File: src/rtl/ws2812_pkg.sv
// ---------------------------------------------------------------------------
// ws2812_pkg
//   Shared definitions for the WS2812 frame driver: default bit/latch timing
//   in CLOCK_50 cycles, the colour word width, the cycle counter width and
//   the frame FSM state type.
// ---------------------------------------------------------------------------
package ws2812_pkg;

  // GRB colour word, sent MSB first
  localparam int GRB_W = 24;

  // Default WS2812 timing at 50 MHz (20 ns per cycle)
  localparam int DEF_T0H       = 20;    // 400 ns
  localparam int DEF_T0L       = 43;    // 860 ns
  localparam int DEF_T1H       = 40;    // 800 ns
  localparam int DEF_T1L       = 23;    // 460 ns
  localparam int DEF_RESET_CYC = 2600;  // 52 us latch gap

  // Segment cycle counter width; holds the longest segment (the latch gap)
  localparam int CYC_W = 12;

  typedef enum logic [2:0] {
    IDLE,
    LOAD,
    HIGH,
    LOW,
    LATCH
  } fsm_t;

endpackage

File: src/rtl/ws2812_bit_encoder.sv
// ---------------------------------------------------------------------------
// ws2812_bit_encoder
//   Times one waveform segment at a time for the frame FSM. The current
//   segment is the FSM state: HIGH and LOW last T1x/T0x cycles depending on
//   bit_val, LATCH lasts RESET_CYC cycles. Owns the segment cycle counter and
//   the registered serial output.
// Ports
//   clk       in   clock
//   reset     in   synchronous, active-high
//   start     in   restart the cycle counter (FSM changes state this cycle)
//   seg       in   current segment (FSM state)
//   bit_val   in   value of the bit being sent
//   seg_done  out  last cycle of the current timed segment
//   bit_done  out  last cycle of a bit's low phase
//   led_dout  out  registered serial data, high while the FSM was in HIGH
// ---------------------------------------------------------------------------
module ws2812_bit_encoder
  import ws2812_pkg::*;
#(
  parameter int T0H       = DEF_T0H,
  parameter int T0L       = DEF_T0L,
  parameter int T1H       = DEF_T1H,
  parameter int T1L       = DEF_T1L,
  parameter int RESET_CYC = DEF_RESET_CYC
) (
  input  logic clk,
  input  logic reset,
  input  logic start,
  input  fsm_t seg,
  input  logic bit_val,
  output logic seg_done,
  output logic bit_done,
  output logic led_dout
);

  logic [CYC_W-1:0] cyc_cnt;
  logic [CYC_W-1:0] seg_len;

  // NOTE: every combinational output gets a default first, so no path leaves
  // it unassigned and no latch is inferred.
  always_comb begin
    seg_len = CYC_W'(1);
    case (seg)
      HIGH:    seg_len = bit_val ? CYC_W'(T1H) : CYC_W'(T0H);
      LOW:     seg_len = bit_val ? CYC_W'(T1L) : CYC_W'(T0L);
      LATCH:   seg_len = CYC_W'(RESET_CYC);
      default: seg_len = CYC_W'(1);
    endcase
  end

  assign seg_done = (cyc_cnt == seg_len - 1'b1);
  assign bit_done = seg_done && (seg == LOW);

  // NOTE: state is updated with non-blocking assignments so every register
  // samples pre-edge values regardless of statement order.
  always_ff @(posedge clk) begin
    if (reset) begin
      cyc_cnt  <= '0;
      led_dout <= 1'b0;
    end else begin
      // Saturate rather than wrap so a long IDLE never aliases a segment end
      if (start) begin
        cyc_cnt <= '0;
      end else if (cyc_cnt != '1) begin
        cyc_cnt <= cyc_cnt + 1'b1;
      end
      // One cycle behind the FSM: led_dout rises the cycle after HIGH starts
      led_dout <= (seg == HIGH);
    end
  end

endmodule

File: src/rtl/led_frame_driver.sv
// ---------------------------------------------------------------------------
// led_frame_driver
//   Snapshots a ROWS x COLS on/off pixel matrix on request and serialises it
//   to a WS2812 strip: lit pixels as ON_COLOR, dark pixels as 24'h0, row 0
//   first, each word MSB first, followed by a low latch gap. One request may
//   be held while a frame is in flight; further requests merge into it.
//   Build option: define SERPENTINE_EN to send odd rows right-to-left for a
//   zig-zag wired strip. Timing is the same either way.
// Ports
//   CLOCK_50    in   50 MHz clock
//   reset       in   synchronous, active-high
//   state_in    in   pixel matrix, pixel (r,c) = state_in[r*COLS+c]
//   frame_req   in   single-cycle request to send state_in
//   busy        out  high whenever the FSM is not IDLE
//   frame_done  out  one-cycle pulse on the last latch cycle after a frame
//   led_dout    out  registered serial data to the strip
// ---------------------------------------------------------------------------
module led_frame_driver
  import ws2812_pkg::*;
#(
  parameter int               ROWS      = 12,
  parameter int               COLS      = 16,
  parameter logic [GRB_W-1:0] ON_COLOR  = 24'h00FF00,
  parameter int               T0H       = DEF_T0H,
  parameter int               T0L       = DEF_T0L,
  parameter int               T1H       = DEF_T1H,
  parameter int               T1L       = DEF_T1L,
  parameter int               RESET_CYC = DEF_RESET_CYC
) (
  input  logic                 CLOCK_50,
  input  logic                 reset,
  input  logic [ROWS*COLS-1:0] state_in,
  input  logic                 frame_req,
  output logic                 busy,
  output logic                 frame_done,
  output logic                 led_dout
);

  localparam int               NPIX     = ROWS * COLS;
  localparam int               PIX_W    = (NPIX > 1) ? $clog2(NPIX) : 1;
  localparam logic [PIX_W-1:0] LAST_PIX = PIX_W'(NPIX - 1);
  localparam logic [4:0]       LAST_BIT = 5'(GRB_W - 1);

  fsm_t             state;
  fsm_t             next_state;
  logic [NPIX-1:0]  stream_in;   // state_in reordered into transmit order
  logic [NPIX-1:0]  snap;        // frame being sent, in transmit order
  logic [PIX_W-1:0] pix_cnt;
  logic [PIX_W-1:0] pix_next;
  logic [4:0]       bit_cnt;
  logic [GRB_W-1:0] shift_word;
  logic             pending;     // one held request
  logic             frame_sent;  // current LATCH closes a frame
  logic             seg_done;
  logic             bit_done;
  logic             start;

  // Stream index p = r*COLS + c picks matrix column src_c of row r
  for (genvar r = 0; r < ROWS; r++) begin : g_row
    for (genvar c = 0; c < COLS; c++) begin : g_col
`ifdef SERPENTINE_EN
      localparam int SRC_C = (r % 2 == 1) ? (COLS - 1 - c) : c;
`else
      localparam int SRC_C = c;
`endif
      assign stream_in[r*COLS + c] = state_in[r*COLS + SRC_C];
    end
  end

  assign pix_next = pix_cnt + 1'b1;
  assign start    = (next_state != state);

  ws2812_bit_encoder #(
    .T0H       (T0H),
    .T0L       (T0L),
    .T1H       (T1H),
    .T1L       (T1L),
    .RESET_CYC (RESET_CYC)
  ) u_encoder (
    .clk      (CLOCK_50),
    .reset    (reset),
    .start    (start),
    .seg      (state),
    .bit_val  (shift_word[GRB_W-1]),
    .seg_done (seg_done),
    .bit_done (bit_done),
    .led_dout (led_dout)
  );

  always_comb begin
    next_state = state;
    busy       = (state != IDLE);
    frame_done = 1'b0;
    case (state)
      IDLE:  if (frame_req) next_state = LOAD;
      LOAD:  next_state = HIGH;
      HIGH:  if (seg_done) next_state = LOW;
      LOW: begin
        if (bit_done) begin
          next_state = (bit_cnt == LAST_BIT && pix_cnt == LAST_PIX) ? LATCH : HIGH;
        end
      end
      LATCH: begin
        if (seg_done) begin
          // A request arriving on the final latch cycle is honoured directly
          next_state = (pending || frame_req) ? LOAD : IDLE;
          frame_done = frame_sent;
        end
      end
      default: next_state = LATCH;
    endcase
  end

  always_ff @(posedge CLOCK_50) begin
    if (reset) begin
      state      <= LATCH;
      pending    <= 1'b0;
      frame_sent <= 1'b0;
      pix_cnt    <= '0;
      bit_cnt    <= '0;
      shift_word <= '0;
    end else begin
      state <= next_state;

      if (next_state == LOAD) begin
        pending <= 1'b0;
      end else if (frame_req && state != IDLE) begin
        pending <= 1'b1;
      end

      if (state == LOW && next_state == LATCH) begin
        frame_sent <= 1'b1;
      end else if (state == LATCH && next_state != LATCH) begin
        frame_sent <= 1'b0;
      end

      case (state)
        LOAD: begin
          pix_cnt    <= '0;
          bit_cnt    <= '0;
          shift_word <= stream_in[0] ? ON_COLOR : '0;
        end
        LOW: begin
          if (bit_done) begin
            if (bit_cnt == LAST_BIT) begin
              bit_cnt    <= '0;
              pix_cnt    <= pix_next;
              shift_word <= snap[pix_next] ? ON_COLOR : '0;
            end else begin
              bit_cnt    <= bit_cnt + 1'b1;
              shift_word <= {shift_word[GRB_W-2:0], 1'b0};
            end
          end
        end
        default: ;
      endcase
    end
  end

  // NOTE: snap is pure datapath with no reset; LOAD always writes it before
  // any bit of it is transmitted.
  always_ff @(posedge CLOCK_50) begin
    if (state == LOAD) begin
      snap <= stream_in;
    end
  end

endmodule

File: config.mk
export PLATFORM = asap7
export DESIGN_NAME = led_frame_driver
export DESIGN_NICKNAME = d
export VERILOG_FILES = /design/src/rtl/ws2812_pkg.sv /design/src/rtl/ws2812_bit_encoder.sv /design/src/rtl/led_frame_driver.sv
export SDC_FILE = /design/constraint.sdc
export NUM_CORES = 1
export LEC_CHECK = 0
export BUFFER_PORTS_ARGS = -buffer_cell BUFx2_ASAP7_75t_R
export CAP_MARGIN = 20
export CORE_MARGIN = 3
export CORE_UTILIZATION = 45
export CORNER = BC
export CTS_BUF_LIST = BUFx16f_ASAP7_75t_R
export DETAILED_ROUTE_END_ITERATION = 10
export HOLD_SLACK_MARGIN = 12.0
export PLACE_DENSITY = 0.72
export SETUP_SLACK_MARGIN = 5.0
export SYNTH_ARGS = -nofsm -noshare
export SYNTH_HDL_FRONTEND = slang
export SYNTH_SLANG_ARGS = --single-unit
File: constraint.sdc
# times in ps, capacitances in fF
create_clock -name CLOCK_50 -period 415 [get_ports CLOCK_50]
set_input_delay 62.25 -clock CLOCK_50 [delete_from_list [all_inputs] [get_ports CLOCK_50]]
set_output_delay 62.25 -clock CLOCK_50 [all_outputs]
set_load 1 [all_outputs]
**After elaboration in Yosys (flattened, before gate mapping)**

Cells that the tools add are included.
W data, S select, Z words.

- Output and inout bits: 3
- Word-level logic and storage cells: 69
- Register bits after elaboration: 247

- Reductions and logical operators: 14
- $lt $le $gt $ge: 1
- Muxes and demuxes: 27
- Equal/unequal tests: 14
- Add/subtract/negate cells: 4

Operators by type and width:

| kind | number |
|---|---|
| $mux W24 | 2 |
| $pmux W24 S2 | 1 |
| $pmux W12 S3 | 1 |
| $mux W16 | 2 |
| $mux W8 | 2 |
| $pmux W8 S2 | 1 |
| $mux W3 | 5 |
| $pmux W3 S5 | 1 |
| $add A12 B1 Y12 const B | 1 |
| $eq A12 B12 Y1 | 1 |
| $mux W6 | 2 |
| $ne A12 B12 Y1 const B | 1 |
| $sub A12 B1 Y12 const B | 1 |
| $mux W5 | 2 |
| $pmux W5 S2 | 1 |
| $lt A8 B9 Y1 const B | 1 |
| $add A8 B1 Y8 const B | 1 |
| $bmux W1 S8 | 1 |
| $eq A8 B8 Y1 const B | 1 |
| $eq A3 B1 Y1 const B | 2 |
| $eq A3 B2 Y1 const B | 2 |
| $eq A3 B3 Y1 const B | 2 |
| $mux W1 | 6 |
| $add A5 B1 Y5 const B | 1 |
| 12 further kinds | 19 |

**Logic depth before layout (Yosys ltp)**

- Depth in word-level cells: 11
- Gate-level depth with buffers: 13
- Depth with buffers taken out: 9

**By module**

A second synthesis with hierarchy kept.

- Cells, all modules: 1218
- Area total of the unflattened synthesis: 160.526 um^2

By module, submodules not included:

| module | seq. area each (um^2) | instances | cells an instance | area each (um^2) |
|---|---|---|---|---|
| led_frame_driver | 65.902 | 1 | 1118 | 147.841 |
| ws2812_bit_encoder | 3.791 | 1 | 100 | 12.685 |

**Worst setup path after synthesis**

OpenSTA, ideal clock, no wires.

- Path type: register -> register
- From: reg pix_cnt[1]
- To: reg shift_word[10]
- Arrival: 292.4 ps
- Required time: 399.8 ps
- Buffers on the path: 3
- Library setup time: 15.2 ps
- Slack: 107.4 ps
- Cell stages (with the launch flop): 13
- Clock period less this slack: 307.6 ps
- Path through: DFFHQNx1 > BUFx6f > BUFx12f > OA22x2 > AO32x1 > OA211x2 > OA33x2 > AOI21x1 > AO221x1 > AND5x1 > AO22x2 > BUFx6f > OA31x2

- Cells in the longest elaborated chain, start to end: 7

Ends and longest elaborated chain:

| element | RTL line | source |
|---|---|---|
| from (decl) | led_frame_driver.sv:48 | `logic [PIX_W-1:0] pix_cnt;` |
| from (signal assigned) | led_frame_driver.sv:147 | `pix_cnt <= pix_next;` |
| $add A8 B1 Y8 | led_frame_driver.sv:70 | `assign pix_next = pix_cnt + 1'b1;` |
| $bmux W1 S8 | led_frame_driver.sv:148 | `shift_word <= snap[pix_next] ? ON_COLOR : '0;` |
| $mux W1 (not written as such) | led_frame_driver.sv:148 |  |
| $mux W16 | led_frame_driver.sv:148 |  |
| $mux W24 | led_frame_driver.sv:145 | `if (bit_cnt == LAST_BIT) begin` |
| $mux W24 | led_frame_driver.sv:144 | `if (bit_done) begin` |
| $pmux W24 S2 | led_frame_driver.sv:137 | `case (state)` |
| to (signal assigned) | led_frame_driver.sv:141 | `shift_word <= stream_in[0] ? ON_COLOR : '0;` |
| to (signal assigned) | led_frame_driver.sv:148 |  |
| to (signal assigned) | led_frame_driver.sv:151 | `shift_word <= {shift_word[GRB_W-2:0], 1'b0};` |
| to (decl) | led_frame_driver.sv:51 | `logic [GRB_W-1:0] shift_word;` |

Every way passes these cells. The select of a mux whose other input is x is not followed.
A chain may end at the register's enable or synchronous reset.

**Worst setup path after layout**

- From: reg state[1]
- To: out frame_done

- Cells in the longest elaborated chain, start to end: 6

Ends and longest elaborated chain:

| element | RTL line | source |
|---|---|---|
| from (decl) | led_frame_driver.sv:44 | `fsm_t state;` |
| from (signal assigned) | led_frame_driver.sv:123 | `state <= next_state;` |
| $eq A3 B3 Y1 or $eq A3 B2 Y1 (tied branches) | ws2812_bit_encoder.sv:43, led_frame_driver.sv:94 |  |
| $pmux W12 S3 | ws2812_bit_encoder.sv:43 | `case (seg)` |
| $sub A12 B1 Y12 | ws2812_bit_encoder.sv:51 | `assign seg_done = (cyc_cnt == seg_len - 1'b1);` |
| $eq A12 B12 Y1 | ws2812_bit_encoder.sv:51 |  |
| $mux W1 | led_frame_driver.sv:104 | `if (seg_done) begin` |
| $mux W1 (*) | led_frame_driver.sv:94 | `case (state)` |
| to (decl) | led_frame_driver.sv:35 | `output logic frame_done,` |

Every way passes the cells marked *; elsewhere a longest branch is shown, timed or not.

==> metrics.md <==
| Metric | Value |
|---|---|
| Primary FF master, synth | `DFFHQNx1` |
| Yosys top cell area share | `42.77%` |
| Vias in the first global route | `approximately 10000` |
| Ports | `198` |
| Fin Clk Skew | `5.301 ps` |
| Fin cells | `1500` |
| Max stage delay on crit path | `58 ps` |
| Hold buffers post-CTS | `0` |
| Wire length on M2 | `1.460 mm` |
| Global route total overflow | `0` |
| Antenna diodes | `0` |
| Initial DRC count | `406` |
| R2R Path Start | `pix_cnt[1]` |
| Initial Util | `46.15%` |
| Largest net degree at the start of global routing | `96` |
| Clk network pwr share | `42.4%` |
| Worst-margin pin slew | `330.0 ps` |
| Switching pwr | `339.3 µW` |
| Post-CTS Resized | `0` |
| Peak supply drop | `3.600 mV` |
| Final Critical Period | `between 300 and 400 ps` |
| M4 routed WL | `between 600 and 700 µm` |
| Synth top area cells | `DFFHQNx1 (43%), AO21x1 (11%), NOR2x1 (8.3%)` |
| MaxCap Viol Count | `0` |
| Max-slew headroom | `-3.124%` |
| Die ar. | `approximately 630 µm²` |
| Die height | `25.03 µm` |
| FF-to-FF path depth | `9` |
| Sequential area share after synthesis | `42.77%` |
| Hold endpoint | `snap[124]` |
| Worst hold start | `state_in[124]` |
| Critical path class | `flop to primary output` |
| CP Launch Type | `flop` |
| CTS Buf Count | `14` |
| CTS tree | `done` |
| Power Dens Cells | `about 8800 mW/mm²` |
| Post-Syn Area | `163.0 µm²` |
| LEAKAGE | `124.6 nW` |
| Clock tree buffer depth | `3` |
| Layout area overhead | `11.67%` |
| Nets | `1549` |
| Failing checks | `max-slew violations` |
| First-pass GRT wire length | `5.908 mm` |
| CP cell instances | `BUFx3 -> AND2x2 -> OA211x2 -> AO221x1 -> AOI21x1 -> OR5x1 -> OR3x1 -> NOR2x1 -> BUFx2` |
| Rows | `69` |
| GP Congestion | `0.5702` |
| Combinational power share | `3.4%` |
| Buffers on Ports | `between 150 and 200` |
| Synth area leader | `DFFHQNx1` |
| P_int | `1.264 mW` |
| Yosys cell types | `44` |
| Post-Route Setup TNS | `0 ps` |
| Mapped Nets | `around 1400` |
| Sequential share of power | `54.3%` |
| Remaining routing DRC violations | `0` |
| ANT nets after route | `0` |
| CP Data Required Time | `353 ps` |
| Max Clk Rate | `approximately 2700 MHz` |
| WL final | `4.044 mm` |
| Die X-Extent | `25.03 µm` |
| Commonest cells after routing, fill and taps aside | `DFFHQNx1 (237), AO21x1 (200), BUFx2 (197)` |
| DP HPWL | `just over 3 mm` |
| Clk Latency, worst-skew pair | `approximately 54 ps` |
| RSZ-0062 raised after global routing | `false` |
| # H-tree levels | `1` |
| Worst reg2reg path endpoint | `shift_word[8]` |
| #FFs+latches synth | `about 240` |
| Routed wire per std cell | `2.696 µm` |
| Crit path max fanout | `7` |
| Worst path slowest cell | `DFFHQNx1` |
| Crit path capture type | `primary output` |
| Final design utilization | `51.53%` |
| Leading cell type in the layout, fill and taps excluded | `DFFHQNx1` |
| Hold Crit Class | `primary input to flop` |
| Hold Path Stages | `2` |
| Hold Fails Final Rpt | `0` |
| M3 routed wirelength | `1.624 mm` |
| CTS clk-pin slew, worst paths | `16 ps` |
| Design Area, Final | `182.0 µm²` |
| Sw frac | `21.16%` |
| Synth Instances | `1217` |
| CP arrival | `314 ps` |
| Reg2reg setup slack | `55 ps` |
| Clk root buf | `BUFx16f` |
| WP buf/inv | `2` |
| Post-CTS Repair Setup Buffers | `0` |
| DR vias | `about 11000` |
| GRT Resource Usage Total | `roughly 7.4%` |
| Fin. max-slew vios | `22` |
| First-pass DRT Iterations | `4` |
| Via density | `between 7 and 8` |
| Final setup vio count | `0` |
| Clock Sinks | `239` |
| Delay-heaviest family, CP | `simple AND/OR/NAND/NOR gates` |
| FFs w/ async S/R, synth | `0%` |
| Crit share post-route | `90.64%` |
| Synth warn | `1` |
| Status | `complete, but fails checks` |
| Placed insts | `1476` |
| Mapped Avg Cell Area | `approximately 0.13 µm²` |
| Share of post-route cells with drive strength above 1 | `around 34%` |
| Area post-placement | `176.1 µm²` |
| Core Footprint | `353.1 µm²` |
[per-layer routing]
metal	up-vias	part of all wire [%]	GRT usage (%)
M7	-	0	0
M6	0	0	0
M5	2	8.8	3.973
M4	159	15	4.658
M3	702	40	12.25
M2	6133	36	15.91
M1	4497	-	-
[per-stage QoR]
| stage | setup slack, ps | hold slack [ps] | power (mW) |
|---|---|---|---|
| 2_1_floorplan | 107.4 | 42.74 | 0.9120 |
| 3_3_place_gp | 58.61 | 44.35 | 0.9536 |
| 3_5_place_dp | 49.88 | 44.63 | 0.9540 |
| 4_1_cts | 35.93 | 16.03 | 1.610 |
| 5_1_grt | 29.38 | 16.25 | 1.632 |
| 6_report | 38.85 | 19.61 | 1.604 |
[logic make-up (layout without fill, tap and decap cells)]
family / count (synthesis) / count (layout) / synth area share, %
AOI/OAI and AO/OA: 419 / 419 / 27.78
DFF: 239 / 239 / 42.77
buffers and inverters: 149 / 294 / 6.254
xor gates and xnor gates: 11 / 11 / 1.092
and+or+nand+nor: 399 / 399 / 22.11
[worst max-delay path by stage]
| stage | start | end | slack (ps) | cells past startpoint |
|---|---|---|---|---|
| 3_5_place_dp | pix_cnt[1] | shift_word[8] | 50 | 9 |
| 6_report | state[1] | frame_done | 39 | 9 |
| 5_1_grt | state[1] | frame_done | 29 | 9 |
| 3_3_place_gp | pix_cnt[1] | shift_word[8] | 59 | 9 |
| 2_1_floorplan | pix_cnt[1] | shift_word[10] | 107 | 12 |
| 4_1_cts | state[1] | frame_done | 36 | 9 |
[power by group through the flow]
stage	logic, mW	clock network (mW)	registers, mW
after floorplan	0.0122	0	0.900
after global placement	0.0536	0	0.900
after detailed placement	0.0539	0	0.900
after CTS	0.0541	0.684	0.872
after global routing	0.0563	0.706	0.869
final	0.0539	0.680	0.870
[synthesized netlist by cell type, types with 4 or more instances]
library cell  count
NOR2x1          154
OA211x2          44
DFFHQNx1        239
BUFx6f            4
OAI22x1          12
AND3x1           25
NAND2x1          87
OA31x2            8
AO21x1          200
XNOR2x2           6
OR3x1            33
XOR2x2            4
BUFx2            77
AO32x1           23
OA21x2           57
AO22x1            4
OA222x2           4
AO221x1           7
AND4x1            9
AOI21x1          17
AND2x2           37
OA22x2           19
OR4x1            12
OR2x2            29
BUFx3            14
INVx1            48
OAI21x1          12
OR5x1             4
[area by class of cell]
class                      instances  area (µm²)
clock buffer                      16       5.132
clock inverter                     8      0.7436
fill                            1794       171.1
inverter                          51       2.274
multi-input combinational        829       83.21
sequential                       239       69.72
tap                              138       4.024
timing repair buffer             219       16.87
[registers in the layout, indices dropped and copies added (netlist names)]
| name | count |
|---|---|
| pending | 1 |
| state | 3 |
| frame_sent | 1 |
| pix_cnt | 8 |
| bit_cnt | 5 |
| snap | 192 |
| u_encoder.led_dout | 1 |
| u_encoder.cyc_cnt | 12 |
| shift_word | 16 |
Power figures use the tool's default switching activity.
